The PDK used here is IHP SG13G2 with a modified .lib file: the timing, capacitance and power values were changed, while the .lef, .gds and wire RC files are unchanged. All results below are for the modified .lib, and differ from what the original PDK gives.

File: config.mk
export PLATFORM = ihp-sg13g2
export DESIGN_NAME = mod_n_counter
export DESIGN_NICKNAME = d
export VERILOG_FILES = /design/src/rtl/mod_n_counter.sv
export SDC_FILE = /design/constraint.sdc
export NUM_CORES = 1
export LEC_CHECK = 0
export ABC_AREA = 1
export BUFFER_PORTS_ARGS = -buffer_cell sg13g2_buf_2
export CAP_MARGIN = 0
export CORE_AREA = 20 20 83 86
export CTS_CLUSTER_SIZE = 5
export DETAILED_ROUTE_END_ITERATION = 10
export DIE_AREA = 0 0 103 106
export LIB_FILES = /design/modified/sg13g2_stdcell_typ_1p20V_25C.lib
export SLEW_MARGIN = 15
export SYNTH_ARGS = -nofsm -noshare
export SYNTH_HDL_FRONTEND = slang
export SYNTH_SLANG_ARGS = --single-unit
File: constraint.sdc
create_clock -name clk -period 1.6 [get_ports clk]
set_input_delay 0.08 -clock clk [delete_from_list [all_inputs] [get_ports clk]]
set_output_delay 0.08 -clock clk [all_outputs]
set_load 0.005 [all_outputs]
File: src/rtl/mod_n_counter.sv
`default_nettype none
// ============================================================================
// Module   : mod_n_counter
// Purpose  : Runtime-programmable modulo-N up/down counter with enable,
//            synchronous clear, range-checked parallel load, combinational
//            terminal count for cascading, and registered wrap / load-error
//            pulses.
// Revision : 1.0 - initial release
// ============================================================================
module mod_n_counter #(
  parameter int WIDTH       = 3,
  parameter int DEFAULT_MOD = 5
) (
  input  logic             clk,
  input  logic             reset,
  input  logic             en,
  input  logic             up_dn,
  input  logic             clr,
  input  logic             load,
  input  logic [WIDTH-1:0] load_val,
  input  logic             mod_wr,
  input  logic [WIDTH-1:0] mod_val,
  output logic [WIDTH-1:0] count,
  output logic [WIDTH-1:0] modulus,
  output logic             tc,
  output logic             wrap,
  output logic             load_err
);

  // A DEFAULT_MOD of 2^WIDTH truncates to 0, which is the encoding of 2^WIDTH.
  localparam logic [WIDTH-1:0] DEFAULT_MOD_ENC = DEFAULT_MOD[WIDTH-1:0];
  localparam logic [WIDTH:0]   FULL_M          = {1'b1, {WIDTH{1'b0}}};
  localparam logic [WIDTH:0]   ONE_X           = {{WIDTH{1'b0}}, 1'b1};

  logic [WIDTH-1:0] count_q,    count_d;
  logic [WIDTH-1:0] modulus_q,  modulus_d;
  logic             wrap_q,     wrap_d;
  logic             load_err_q, load_err_d;

  // Effective modulus and limit are held one bit wider so M-1 cannot overflow.
  logic [WIDTH:0] m_eff;
  logic [WIDTH:0] m_minus1;
  logic [WIDTH:0] count_ext;
  logic [WIDTH:0] load_ext;
  logic [WIDTH:0] count_inc;
  logic [WIDTH:0] count_dec;
  logic           at_top;     // count has reached or passed M-1
  logic           above_top;  // count is out of range after a modulus shrink
  logic           at_zero;

  // Derive the effective modulus and the comparisons used by both tc and the step.
  always_comb begin
    m_eff     = (modulus_q == '0) ? FULL_M : {1'b0, modulus_q};
    m_minus1  = m_eff - ONE_X;
    count_ext = {1'b0, count_q};
    load_ext  = {1'b0, load_val};
    count_inc = count_ext + ONE_X;
    count_dec = count_ext - ONE_X;
    at_top    = (count_ext >= m_minus1);
    above_top = (count_ext >  m_minus1);
    at_zero   = (count_q == '0);
  end

  // Next-state: clear beats load beats counting; modulus write is independent.
  always_comb begin
    count_d    = count_q;
    wrap_d     = 1'b0;
    load_err_d = 1'b0;
    modulus_d  = mod_wr ? mod_val : modulus_q;

    if (clr) begin
      count_d = '0;
    end else if (load) begin
      // Checked against the modulus in force before any same-edge write.
      if (load_ext < m_eff) begin
        count_d = load_val;
      end else begin
        load_err_d = 1'b1;
      end
    end else if (en) begin
      if (up_dn) begin
        if (at_top) begin
          count_d = '0;
          wrap_d  = 1'b1;
        end else begin
          count_d = count_inc[WIDTH-1:0];
        end
      end else begin
        if (at_zero) begin
          count_d = m_minus1[WIDTH-1:0];
          wrap_d  = 1'b1;
        end else if (above_top) begin
          // Re-enter the legal range from the top without flagging a wrap.
          count_d = m_minus1[WIDTH-1:0];
        end else begin
          count_d = count_dec[WIDTH-1:0];
        end
      end
    end
  end

  // State registers with asynchronous active-low reset.
  always_ff @(posedge clk or negedge reset) begin
    if (!reset) begin
      count_q    <= '0;
      modulus_q  <= DEFAULT_MOD_ENC;
      wrap_q     <= 1'b0;
      load_err_q <= 1'b0;
    end else begin
      count_q    <= count_d;
      modulus_q  <= modulus_d;
      wrap_q     <= wrap_d;
      load_err_q <= load_err_d;
    end
  end

  // Terminal count is deliberately not masked by clr/load so stages can cascade.
  assign tc       = en & (up_dn ? at_top : at_zero);
  assign count    = count_q;
  assign modulus  = modulus_q;
  assign wrap     = wrap_q;
  assign load_err = load_err_q;

endmodule
`default_nettype wire

File: ihp-sg13g2_excerpts/config.mk
# From ihp-sg13g2/config.mk (excerpt)
# The design's config.mk overrides what is set with ?=.
export DONT_USE_CELLS += \
sg13g2_lgcp_1 \
sg13g2_sighold \
sg13g2_slgcp_1 \
sg13g2_dfrbp_2
export CORE_MARGIN ?= 17.5
export PLACE_DENSITY ?= 0.65
export MIN_ROUTING_LAYER    ?= Metal2
export MAX_ROUTING_LAYER    ?= Metal5
File: ihp-sg13g2_excerpts/tech.lef
# From ihp-sg13g2/lef/sg13g2_tech.lef (excerpt)
LAYER Metal2
  TYPE ROUTING ;
  DIRECTION VERTICAL ;
  PITCH 0.48 ;
  WIDTH 0.20 ;
END Metal2
LAYER Metal3
  TYPE ROUTING ;
  DIRECTION HORIZONTAL ;
  PITCH 0.42 ;
  WIDTH 0.20 ;
END Metal3
LAYER Metal4
  TYPE ROUTING ;
  DIRECTION VERTICAL ;
  PITCH 0.48 ;
  WIDTH 0.20 ;
END Metal4
LAYER Metal5
  TYPE ROUTING ;
  DIRECTION HORIZONTAL ;
  PITCH 0.42 ;
  WIDTH 0.20 ;
END Metal5
# From ihp-sg13g2/lef/sg13g2_stdcell.lef (excerpt)
SITE CoreSite
  CLASS CORE ;
  SIZE 0.48 BY 3.78 ;
END CoreSite
File: ihp-sg13g2_excerpts/setRC.tcl
# From ihp-sg13g2/setRC.tcl (excerpt)
# kohm/um and pF/um, for estimates until the routed wires are extracted.
set_layer_rc -layer Metal2 -resistance 2.53519E-03 -capacitance 1.69121E-04
set_layer_rc -layer Metal3 -resistance 1.54329E-03 -capacitance 1.82832E-04
set_layer_rc -layer Metal4 -resistance 6.31424E-04 -capacitance 1.66454E-04
set_layer_rc -layer Metal5 -resistance 6.84051E-04 -capacitance 8.57431E-05
set_wire_rc -signal -resistance 2.07259E-03 -capacitance 1.73072E-04
set_wire_rc -clock -resistance 2.48603E-03 -capacitance 1.44812E-04
File: ihp-sg13g2_excerpts/modified/cells.lib
/* modified .lib (not the original values) */
/* An excerpt, not the whole library; the values are the modified ones that the flow read. Cells:
   for some kinds of gate, the type with the most instances after synthesis of run 1. It also covers
   part of the worst setup path after synthesis of run 1. Some of that path's arcs have their delay
   table, with only the index points near the path's slews and loads. Further tables are examples,
   with their first few index points only. Everything else is left out. */
/* /design/modified/sg13g2_stdcell_typ_1p20V_25C.lib (modified) */
library (sg13g2_stdcell_typ_1p20V_25C) {
  delay_model : table_lookup;
  capacitive_load_unit (1,pf);
  leakage_power_unit : "1pW";
  time_unit : "1ns";
  voltage_unit : "1V";
  nom_voltage : 1.2;
  power_lut_template (POWER_7x7ds1) {
    variable_1 : input_transition_time;
    variable_2 : total_output_net_capacitance;
  }
  lu_table_template (TIMING_DELAY_7x7ds1) {
    variable_1 : input_net_transition;
    variable_2 : total_output_net_capacitance;
  }
  power_lut_template (passive_POWER_7x1ds1) {
    variable_1 : input_transition_time;
  }
  cell (sg13g2_a21oi_2) {
    area : 14.5152;
    cell_leakage_power : 563.207;
    pin (Y) {
      direction : "output";
      function : "!((A1*A2)+B1)";
      max_capacitance : 0.6;
      timing () {
        related_pin : "A1";
        timing_sense : negative_unate;
        timing_type : combinational;
        cell_rise (TIMING_DELAY_7x7ds1) {
          index_1 ("0.0186, 0.0966");
          index_2 ("0.001, 0.0468, 0.078");
          values ( \
            "0.0422623, 0.176735, 0.266312", \
            "0.0666249, 0.208784, 0.298817" \
          );
        }
      }
    }
    pin (A1) {
      direction : "input";
      capacitance : 0.00523174;
    }
    pin (A2) {
      direction : "input";
      capacitance : 0.00547225;
    }
    pin (B1) {
      direction : "input";
      capacitance : 0.0050761;
    }
  }
  cell (sg13g2_and2_1) {
    area : 9.072;
    cell_leakage_power : 225.68;
    pin (X) {
      direction : "output";
      function : "(A*B)";
      max_capacitance : 0.3;
      timing () {
        related_pin : "A";
        timing_sense : positive_unate;
        timing_type : combinational;
        cell_rise (TIMING_DELAY_7x7ds1) {
          index_1 ("0.0186, 0.0966");
          index_2 ("0.001, 0.0234");
          values ( \
            "0.0477342, 0.097259", \
            "0.0709108, 0.121136" \
          );
        }
      }
    }
    pin (A) {
      direction : "input";
      capacitance : 0.00259341;
    }
    pin (B) {
      direction : "input";
      capacitance : 0.00258684;
    }
  }
  cell (sg13g2_dfrbpq_1) {
    area : 48.9888;
    cell_leakage_power : 735.143;
    pin (Q) {
      direction : "output";
      function : "IQ";
      max_capacitance : 0.3;
      timing () {
        related_pin : "CLK";
        timing_sense : non_unate;
        timing_type : rising_edge;
        cell_rise (TIMING_DELAY_7x7ds1) {
          index_1 ("0.0186, 0.0966");
          index_2 ("0.001, 0.0234, 0.039, 0.0648");
          values ( \
            "0.112545, 0.15952, 0.190708, 0.242454", \
            "0.139596, 0.186985, 0.218256, 0.269745" \
          );
        }
      }
    }
    pin (CLK) {
      direction : "input";
      capacitance : 0.00204956;
      internal_power () {
        rise_power (passive_POWER_7x1ds1) {
          index_1 ("0.0186, 0.0966, 0.174");
          values ( \
            "0.0197738, 0.0190823, 0.0191296" \
          );
        }
      }
    }
    pin (D) {
      direction : "input";
      capacitance : 0.00105052;
    }
    pin (RESET_B) {
      direction : "input";
      capacitance : 0.00376413;
    }
    ff (IQ,IQN) {
      clear : "RESET_B'";
      clocked_on : "CLK";
      next_state : "D";
    }
  }
  cell (sg13g2_inv_1) {
    area : 5.4432;
    cell_leakage_power : 102.695;
    pin (Y) {
      direction : "output";
      function : "!(A)";
      max_capacitance : 0.3;
      internal_power () {
        related_pin : "A";
        rise_power (POWER_7x7ds1) {
          index_1 ("0.0186, 0.0966");
          index_2 ("0.001, 0.0234, 0.039");
          values ( \
            "0.00218645, 0.00281164, 0.00280305", \
            "0.0021858, 0.00246362, 0.00257401" \
          );
        }
      }
    }
    pin (A) {
      direction : "input";
      capacitance : 0.00249468;
    }
  }
  cell (sg13g2_inv_2) {
    area : 7.2576;
    pin (Y) {
      direction : "output";
      function : "!(A)";
      max_capacitance : 0.6;
      timing () {
        related_pin : "A";
        timing_sense : negative_unate;
        timing_type : combinational;
        cell_rise (TIMING_DELAY_7x7ds1) {
          index_1 ("0.0186, 0.0966, 0.174");
          index_2 ("0.001, 0.0468");
          values ( \
            "0.0144843, 0.0682847", \
            "0.0272674, 0.10264", \
            "0.0334745, 0.129685" \
          );
        }
      }
    }
    pin (A) {
      direction : "input";
      capacitance : 0.00493715;
    }
  }
  cell (sg13g2_nand2_1) {
    area : 7.2576;
    cell_leakage_power : 159.241;
    pin (Y) {
      direction : "output";
      function : "!(A*B)";
      max_capacitance : 0.3;
      timing () {
        related_pin : "A";
        timing_sense : negative_unate;
        timing_type : combinational;
        cell_fall (TIMING_DELAY_7x7ds1) {
          index_1 ("0.0186, 0.0966");
          index_2 ("0.001, 0.0234, 0.039");
          values ( \
            "0.0223105, 0.0918651, 0.139033", \
            "0.0391691, 0.122543, 0.170331" \
          );
        }
      }
      internal_power () {
        related_pin : "B";
        rise_power (POWER_7x7ds1) {
          index_1 ("0.0186, 0.0966, 0.174");
          index_2 ("0.001, 0.0234, 0.039");
          values ( \
            "0.0031074, 0.00334243, 0.00330312", \
            "0.00286439, 0.00312558, 0.00313386", \
            "0.00304971, 0.00302734, 0.00308646" \
          );
        }
      }
    }
    pin (A) {
      direction : "input";
      capacitance : 0.00256848;
    }
    pin (B) {
      direction : "input";
      capacitance : 0.00265053;
    }
  }
  cell (sg13g2_nand2_2) {
    area : 10.8864;
    pin (Y) {
      direction : "output";
      function : "!(A*B)";
      max_capacitance : 0.6;
      timing () {
        related_pin : "A";
        timing_sense : negative_unate;
        timing_type : combinational;
        cell_rise (TIMING_DELAY_7x7ds1) {
          index_1 ("0.0186, 0.0966");
          index_2 ("0.001, 0.0468");
          values ( \
            "0.0151292, 0.0641529", \
            "0.0288392, 0.0957205" \
          );
        }
      }
    }
    pin (A) {
      direction : "input";
      capacitance : 0.00497654;
    }
    pin (B) {
      direction : "input";
      capacitance : 0.00508469;
    }
  }
  cell (sg13g2_nand3_1) {
    area : 9.072;
    pin (Y) {
      direction : "output";
      function : "!(A*B*C)";
      max_capacitance : 0.3;
      timing () {
        related_pin : "B";
        timing_sense : negative_unate;
        timing_type : combinational;
        cell_fall (TIMING_DELAY_7x7ds1) {
          index_1 ("0.0186, 0.0966");
          index_2 ("0.001, 0.0234, 0.039");
          values ( \
            "0.039453, 0.139596, 0.208417", \
            "0.0586827, 0.165068, 0.234236" \
          );
        }
      }
    }
    pin (A) {
      direction : "input";
      capacitance : 0.002563;
    }
    pin (B) {
      direction : "input";
      capacitance : 0.00267845;
    }
    pin (C) {
      direction : "input";
      capacitance : 0.00265146;
    }
  }
  cell (sg13g2_nor2b_2) {
    area : 12.7008;
    cell_leakage_power : 403.017;
    pin (Y) {
      direction : "output";
      function : "!(A+!B_N)";
      max_capacitance : 0.6;
      timing () {
        related_pin : "A";
        timing_sense : negative_unate;
        timing_type : combinational;
        cell_rise (TIMING_DELAY_7x7ds1) {
          index_1 ("0.0186, 0.0966");
          index_2 ("0.001, 0.0468, 0.078");
          values ( \
            "0.0273425, 0.148557, 0.228812", \
            "0.0456617, 0.179996, 0.260376" \
          );
        }
      }
    }
    pin (A) {
      direction : "input";
      capacitance : 0.0048209;
    }
    pin (B_N) {
      direction : "input";
      capacitance : 0.0022784;
    }
  }
  cell (sg13g2_o21ai_1) {
    area : 9.072;
    cell_leakage_power : 307.735;
    pin (Y) {
      direction : "output";
      function : "!((A1+A2)*B1)";
      max_capacitance : 0.3;
      timing () {
        related_pin : "A1";
        timing_sense : negative_unate;
        timing_type : combinational;
        cell_rise (TIMING_DELAY_7x7ds1) {
          index_1 ("0.0186, 0.0966, 0.174");
          index_2 ("0.001, 0.0234, 0.039");
          values ( \
            "0.0668415, 0.223627, 0.330984", \
            "0.0953483, 0.256032, 0.363672", \
            "0.113884, 0.283765, 0.391799" \
          );
        }
      }
    }
    pin (A1) {
      direction : "input";
      capacitance : 0.0028321;
    }
    pin (A2) {
      direction : "input";
      capacitance : 0.0028061;
    }
    pin (B1) {
      direction : "input";
      capacitance : 0.00269609;
    }
  }
  cell (sg13g2_xnor2_1) {
    area : 14.5152;
    cell_leakage_power : 299.941;
    pin (Y) {
      direction : "output";
      function : "!(A^B)";
      max_capacitance : 0.3;
      timing () {
        related_pin : "A";
        timing_sense : non_unate;
        timing_type : combinational;
        cell_rise (TIMING_DELAY_7x7ds1) {
          index_1 ("0.0186, 0.0966, 0.174");
          index_2 ("0.001, 0.0234, 0.039");
          values ( \
            "0.0456927, 0.156589, 0.232131", \
            "0.0688278, 0.18361, 0.259458", \
            "0.0831996, 0.206948, 0.283452" \
          );
        }
      }
    }
    pin (A) {
      direction : "input";
      capacitance : 0.00410391;
    }
    pin (B) {
      direction : "input";
      capacitance : 0.00371447;
    }
  }
}
(results with the modified .lib)
; Yosys cells after proc, flatten, opt, wreduce, memory -nomap -nowiden
; Cells that the tools add are included.
[word_totals]
register_bits = 8
inputBits = 13
out_inout_bits = 9
wordCells = 35
[classes]
addsub = 3
magnitude_cmp = 3
eq_ne = 1
muxes = 19
bitwise = 1
reduce_logical = 4
[ops]
columns = cell, count
row1 = $mux 3, 8
row2 = $mux 1, 10
row3 = $logic_not 3->1, 2
row4 = $ge 3x4->1, 1
row5 = $gt 3x4->1, 1
row6 = $lt 3x4->1, 1
row7 = $mux 4, 1
row8 = $sub 4x1->4 const B, 1
row9 = $add 3x1->3 const B, 1
row10 = $ne 3x2->1 const B, 1
row11 = $reduce_bool 3->1, 1
row12 = $sub 3x1->3 const B, 1
row13 = $reduce_and 2->1, 1
row14 = $and 1x1->1, 1

; Depth between registers and ports, before layout
; Gate-level depths: netlist of run 1.
[logic_depth]
word_depth = 10
mapped_depth = 17
mapped_depth_nobuf = 17

; Worst setup path before layout of run 1
; No wires, ideal clock.
[synth_path]
path_kind = flip-flop to flip-flop
startpoint = register modulus_q[1] (netlist: modulus[1])
endpoint = register count_q[2] (netlist: count[2])
setup_ns = 0.081
arrival_ns = 0.670
required_time_ns = 1.519
setup_slack_ns = 0.849
path_stages_with_launch = 15
path_buffers = 0
period_less_slack_ns = 0.751
path_cell_list = dfrbpq_1 > nand2_1 > nand3_1 > nand3_1 > nor2b_2 > nand2_2 > nand2_2 > nand2_2 > nand2_1 > nand3_1 > nand2_1 > nand2_1 > nand2_2 > nand2_2 > inv_2
[synth_between]
elab_chain_len = 10
elab_cells_between_ends = 15
cone_classes = add/sub: 1 / order compare: 3 / eq/ne: 1 / mux: 8 / reduce/logical: 2
[synth_rtl]
columns = element, line
row1 = "start, declared", 36  ; logic [WIDTH-1:0] modulus_q, modulus_d;
row2 = "start signal, assigned", 111  ; modulus_q <= modulus_d;
row3 = $logic_not 3->1, 53  ; m_eff = (modulus_q == '0) ? FULL_M : {1'b0, modulus_q};
row4 = $mux 4 *, 53
row5 = $sub 4x1->4, 54  ; m_minus1 = m_eff - ONE_X;
row6 = $gt 3x4->1, 60  ; above_top = (count_ext > m_minus1);
row7 = $mux 3, 92  ; end else if (above_top) begin
row8 = $mux 3, 89  ; if (at_zero) begin
row9 = $mux 3, 81  ; if (up_dn) begin
row10 = $mux 3, 80  ; end else if (en) begin
row11 = $mux 3, 73  ; end else if (load) begin
row12 = $mux 3, 71  ; if (clr) begin
row13 = "end signal, assigned", 110  ; count_q <= count_d;
row14 = "end, declared", 35  ; logic [WIDTH-1:0] count_q, count_d;
; Mark *: on every way between the ends. The rest lies on a longest branch, timed or not. The select of a mux whose other input is x is not followed.
; A chain may end at the register's enable or synchronous reset.

; Worst setup path in the final report of run 1
[layout_path]
startpoint = register modulus_q[1] (netlist: modulus[1])
endpoint = output tc
[layout_between]
elab_chain_len = 6
[layout_rtl]
columns = element, line
row1 = $logic_not 3->1, 53
row2 = $mux 4 *, 53
row3 = $sub 4x1->4 *, 54
row4 = $ge 3x4->1 *, 59  ; at_top = (count_ext >= m_minus1);
row5 = $mux 1 *, 118  ; assign tc = en & (up_dn ? at_top : at_zero);
row6 = $and 1x1->1 *, 118
row7 = "end, declared", 25  ; output logic tc,
; Mark *: on every way between the ends. The rest lies on a longest branch, timed or not.

; The excerpt's cells in the synthesized netlist of run 1
[synth_cell_usage]
columns = lib_cell, count, total_area_um2
row1 = nand2_1, 32, 232.2
row2 = nand2_2, 16, 174.2
row3 = inv_1, 16, 87.1
row4 = nand3_1, 10, 90.7
row5 = dfrbpq_1, 8, 391.9
row6 = o21ai_1, 8, 72.6
row7 = inv_2, 5, 36.3
row8 = nor2b_2, 2, 25.4
row9 = a21oi_2, 1, 14.5
row10 = xnor2_1, 1, 14.5
row11 = and2_1, 1, 9.1
row12 = types not in the excerpt (8), 12, 130.6
row13 = all cells, 112, 1279.1

; Cell delays on the worst setup path before layout of run 1
; No wires, ideal clock.
[synth_path_start]
path_kind = flip-flop to flip-flop
launch_clock_arrival_ns = 0.0000
[synth_path_arcs]
columns = lib_cell, pins, edge_in_out, in_slew_ns, load_pF, cell_delay_ns, out_arrival_ns
row1 = dfrbpq_1, CLK to Q, rise to rise, 0.0000, 0.0334, 0.1729, 0.1729
row2 = nand2_1, B to Y, rise to fall, 0.1030, 0.0074, 0.0677, 0.2406
row3 = nand3_1, C to Y, fall to rise, 0.0484, 0.0055, 0.0422, 0.2828
row4 = nand3_1, B to Y, rise to fall, 0.0352, 0.0047, 0.0603, 0.3431
row5 = nor2b_2, A to Y, fall to rise, 0.0479, 0.0051, 0.0454, 0.3885
row6 = nand2_2, A to Y, rise to fall, 0.0395, 0.0049, 0.0313, 0.4198
row7 = nand2_2, B to Y, fall to rise, 0.0230, 0.0129, 0.0320, 0.4518
row8 = nand2_2, A to Y, rise to fall, 0.0296, 0.0076, 0.0338, 0.4856
row9 = nand2_1, A to Y, fall to rise, 0.0274, 0.0026, 0.0221, 0.5076
row10 = nand3_1, A to Y, rise to fall, 0.0213, 0.0025, 0.0401, 0.5477
row11 = nand2_1, A to Y, fall to rise, 0.0358, 0.0026, 0.0239, 0.5716
row12 = nand2_1, A to Y, rise to fall, 0.0187, 0.0049, 0.0344, 0.6061
row13 = nand2_2, A to Y, fall to rise, 0.0329, 0.0051, 0.0223, 0.6283
row14 = nand2_2, A to Y, rise to fall, 0.0182, 0.0048, 0.0267, 0.6551
row15 = inv_2, A to Y, fall to rise, 0.0209, 0.0010, 0.0149, 0.6700
[synth_capture]
arrival_ns = 0.6700
required_time_ns = 1.5194
setup_slack_ns = 0.8494

(results with the modified .lib)
==> metrics.txt, run 1 <==
min Tclk post-route=881 ps; CP max stage delay=~190 ps; register area=between 300 and 400 µm²; slowest stage cell on the critical path=dfrbpq_1; Routed WL=approximately 2700 µm; # rows=16; area share of the largest cell type after synthesis=between 30% and 40%; CTS tree=done; max-slew violation count=0; count of endpoints failing setup in the final report=0; cell taking the most area after synthesis=dfrbpq_1; Syn-to-layout area delta=17.0%; htree depth=1; Leakage=roughly 220 nW; Hold WC Path Type=input pin to flip-flop; post-route cell area=roughly 1500 µm²; slew at the pin closest to its max-slew limit=approximately 210 ps; sequential share of the synthesized area=30.6%; Cell variety after synth=19; Worst slew margin=91.7%; Metal2 wire length=between 1000 and 1500 µm; pin count of the biggest net entering global routing=9; Worst Path Buf+Inv=3; max_cap viols=0; setup TNS=0 ps; DRC viols=0; Synth Flop Type=dfrbpq_1; FF+latch count, synth=8; Routed WL per cell=19.6 µm; post-route ant nets=0; cts hold-fix bufs=0; Via Count=712; Metal3 WL=1130 µm; Synth Instances=approximately 110; Die ar.=10900 µm²; initial drt markers=9; CP dominant cell by count=nand2_1; max-fanout violation count=0; first-pass GRT wire length=4550 µm; Syn Area/Cell=between 10 and 15 µm²; Total Routing Usage GR=under 10%; tap cells=0; I/O pin total=22; Final Net Count=151; die width=103 µm; clk sinks=8; share of cells above drive strength 1=a little under 40%; Metal4 wire length=a little under 60 µm; Clock Latency Late Sink=110 ps; count leader, synth=nand2_1; gr ovfl total=0; Hold Vio Cnt, Final=0; CP top delay family=simple AND/OR/NAND/NOR gates; power per cell area=just over 600 nW/µm²; cell area after synthesis=roughly 1300 µm²; Cell Area, Placed=around 1500 µm²; Peak Freq=1130 MHz; clock buffer depth=2; Crit path arrival time=~800 ps; worst setup skew after layout=roughly 1.5 ps; post-cts resize count=0; Avg Vias per Cell=~5.2; final core occ=39.7%; buffer count from post-CTS setup fixing=0; critical-path cell list=inv_8 -> nand3_1 -> nand2_1 -> nand2_2 -> nand2_1 -> nand2_1 -> nand2_2 -> nor2_2 -> nand3b_1 -> inv_1 -> buf_2; Synthesis Warnings=1; crit path kind=flip-flop to output port; Area contributors post-synth=dfrbpq_1 (31%), nand2_1 (18%), nand2_2 (14%), nand3_1 (7.1%), inv_1 (6.8%); status=finished clean; vias in the first global route=between 700 and 800; worst path required time=1520 ps; Mapped Nets=between 100 and 150; most instantiated cells after synthesis=nand2_1 (32), inv_1 (16), nand2_2 (16), nand3_1 (10); unrepaired setup endpoints after global routing=no; Worst Setup Start Kind=flip-flop; DIE HEIGHT=106 µm; clk slew on worst S/H paths=around 30 ps; GPL Wtd Cong=0.548; # fillers=253; Initial DRT Pass Iterations=4; IO buf count=21; critical path endpoint category=output port; total inserted antenna cells=0; core area=around 3800 µm²; Multi-input gate area=about 720 µm²; Starting Density=between 30% and 40%; Worst Path Max Fanout=5; total CTS buffers=3; CTS Root Cell=buf_2; dpl hpwl=about 2300 µm; initial antenna violation count=0; Final period util=a little under three fifths; maximum vdd drop=about 3700 µV
[cell families (layout without fill, tap and decap cells)]
| logic type | Yosys count | after routing | share of synthesized area [%] |
|---|---|---|---|
| xor+xnor | 1 | 1 | 1.13 |
| flops | 8 | 8 | 30.6 |
| compound gates | 10 | 10 | 7.66 |
| buf+inv | 24 | 48 | 12.8 |
| simple gates | 69 | 69 | 47.8 |
[layer usage]
metal / share of wire (%) / up-vias / track usage (%)
Metal3: 43 / 12 / 5.73
Metal2: 55 / 308 / 10.3
Metal4: 2.2 / 0 / 0
Metal1: - / 392 / -
Metal5: 0 / - / 0
[state kept, by name, indices dropped and copies added, names as in the netlist]
| name | count |
|---|---|
| modulus | 3 |
| wrap | 1 |
| count | 3 |
| load_err | 1 |
[power by group]
group / switching (W) / internal [W]
Combinational: 0.000110 / 0.000146
Clock: 0.0000386 / 0.0000600
Sequential: 0.0000201 / 0.000531
[cells in the final DEF (no fill, tap or decap), drive strengths merged]
cell / instances
and2: 1
nand2b: 1
o21ai: 8
a22oi: 1
inv: 24
xnor2: 1
nor2: 4
nand3b: 2
a21oi: 1
nand3: 10
nor2b: 3
dfrbpq: 8
buf: 24
nand2: 48
[worst paths after layout]
path / start / to / slack, ps / depth (start not counted)
setup / recovery: modulus[1] / tc / 720 / 11
hold / removal: mod_val[0] / modulus[0] / 90 / 2
setup reg to reg: modulus[1] / count[1] / 770 / 14
hold reg to reg: modulus[2] / modulus[2] / 270 / 2
max in group asynchronous: reset / modulus[2] / 1440 / 1
min in group asynchronous: reset / wrap / 140 / 1
[per-stage QoR]
step / instances / hold slack, ps / worst slack [ps] / total power [W]
floorplan: 112 / 148 / 849 / 0.000737
global placement: 133 / 197 / 767 / 0.000808
detailed placement: 133 / 198 / 767 / 0.000813
CTS: 136 / 81.9 / 704 / 0.000911
global route: 136 / 79.5 / 622 / 0.000951
finish: 136 / 87.6 / 719 / 0.000906
[layout make-up]
class                   instances  area share, %
clock buffers                   3           1.82
multi-input cells              80           48.4
repair buffers                 21           12.7
inverters                      24           10.9
flip-flops and latches          8           26.2
Note: power is estimated with default switching activity, not from simulation.
==> run 2, diff against run 1 <==
- clock period: 1.6 -> 0.9 ns (I/O delays scaled with it)
(results with the modified .lib)
==> metrics.txt, run 2 (synthesis gave the netlist of run 1 again) <==
Starting Density=33.9%; DIE HEIGHT=~110 µm; # rows=16; Via Count=between 700 and 800; Crit path arrival time=between 800 and 900 ps; Multi-input gate area=roughly 740 µm²; final core occ=42.2%; Worst Setup Start Kind=flip-flop; critical path endpoint category=flip-flop; clock share of power=approximately a tenth; share of cells above drive strength 1=about two fifths; worst reg2reg startpoint=modulus[0]; Reg power frac=59.8%; # fillers=250; CTS tree=done; switching power=about 0.00031 W; maximum vdd drop=approximately 17000 µV; post-route cell area=~1600 µm²; cts hold-fix bufs=0; Worst Path Max Fanout=6; power per cell area=around 1000 nW/µm²; die width=roughly 100 µm; core area=3770 µm²; min Tclk post-route=around 830 ps; dpl hpwl=between 2000 and 2500 µm; worst setup skew after layout=roughly 2.1 ps; worst slack at placement=between 40 and 50 ps; gr ovfl total=0; register area=roughly 400 µm²; DRC viols=0; worst path required time=920 ps; Final Net Count=roughly 160; max-slew violation count=0; vias in the first global route=between 700 and 800; switch share=between 10% and 20%; Peak Freq=approximately 1200 MHz; max-fanout violation count=0; count of endpoints failing setup in the final report=0; clk sinks=8; Total Routing Usage GR=3.74%; Avg Vias per Cell=around 5.3; commonest non-fill, non-tap cells in the layout=nand2_1 (28), buf_2 (24), nand2_2 (20), inv_1 (16); post-route ant nets=0; crit path kind=flip-flop to flip-flop; clk slew on worst S/H paths=~30 ps; slew at the pin closest to its max-slew limit=~120 ps; unrepaired setup endpoints after global routing=yes; IO buf count=21; initial drt markers=33; Routed WL per cell=between 15 and 20 µm; clock buffer depth=2; htree depth=1; Combinational Power Share=a little under a third; most common cell after layout, fill and taps aside=nand2_1; GPL Wtd Cong=about 0.54; total CTS buffers=3; pin count of the biggest net entering global routing=9; max_cap viols=0; Clock Latency Late Sink=~100 ps; Hold Vio Cnt, Final=0; tap cells=0; CTS Root Cell=buf_2; Cell Area, Placed=~1500 µm²; Routed WL=about 2800 µm; Hold WC Path Type=input pin to flip-flop; initial antenna violation count=0; setup TNS=0 ps; Worst slew margin=between 90 and 100%; hold_sp=mod_val[2]; total inserted antenna cells=0; Final period util=between 90 and 100%; Crit. Startpoint=modulus[0]; status=finished clean; Die ar.=approximately 11000 µm²; I/O pin total=22; Leakage=roughly 210 nW; first-pass GRT wire length=4540 µm; final worst setup slack=around 68 ps; Int Pwr=0.00135 W; Final Total Pwr=around 0.0017 W; Syn-to-layout area delta=24.4%; Initial DRT Pass Iterations=4
-- run 2: final timing paths --
check | end | slack, ps | cells after the start
max in group asynchronous | count[1] | 770 | 1
setup reg to reg | count[1] | 70 | 12
setup / recovery | count[1] | 70 | 12
hold / removal | modulus[2] | 50 | 2
hold reg to reg | modulus[2] | 240 | 2
min in group asynchronous | modulus[1] | 110 | 1
-- run 2: power groups by stage --
stage               Sequential, W  Clock [W]  Combinational (W)
finish                   0.000990   0.000164           0.000503
detailed placement       0.000989          0           0.000464
global route             0.000993   0.000179           0.000558
global placement         0.000988          0           0.000450
CTS                      0.000982   0.000168           0.000466
floorplan                0.000981          0           0.000329
-- run 2: per-layer routing --
metal | track usage, % | wire [µm] | vias to the layer above
Metal1 | - | - | 417
Metal2 | 10.3 | 1510 | 327
Metal3 | 5.40 | 1140 | 25
Metal4 | 0 | 123 | 0
Metal5 | 0 | 0 | -
-- run 2: critical path, cell delays in order (launching register included) --
cell and delay (ps):
dfrbpq_2 160, inv_4 30, buf_1 60, a22oi_1 80
nor2_1 40, nand3b_1 100, o21ai_1 80, inv_2 40
o21ai_1 40, inv_1 40, nand2_2 30, nand2_2 30
inv_2 20
-- run 2: final cells by class --
cell class,count,area share [%]
Sequential cell,8,25.1
Timing Repair Buffer,31,16.5
Inverter,24,10.3
Clock buffer,3,1.71
Multi-Input combinational cell,80,46.4
-- run 2: what timing repair did --
| item | in CTS | in global routing |
|---|---|---|
| setup buffers | 0 | 9 |
| endpoints found under the setup margin | 0 | 4 |
| resized for setup | 0 | 8 |
-- run 2: per-stage QoR --
| step | hold slack [ps] | instances |
|---|---|---|
| floorplan | 113 | 112 |
| global placement | 157 | 134 |
| detailed placement | 160 | 134 |
| CTS | 49.3 | 137 |
| global route | 55.0 | 146 |
| finish | 52.5 | 146 |
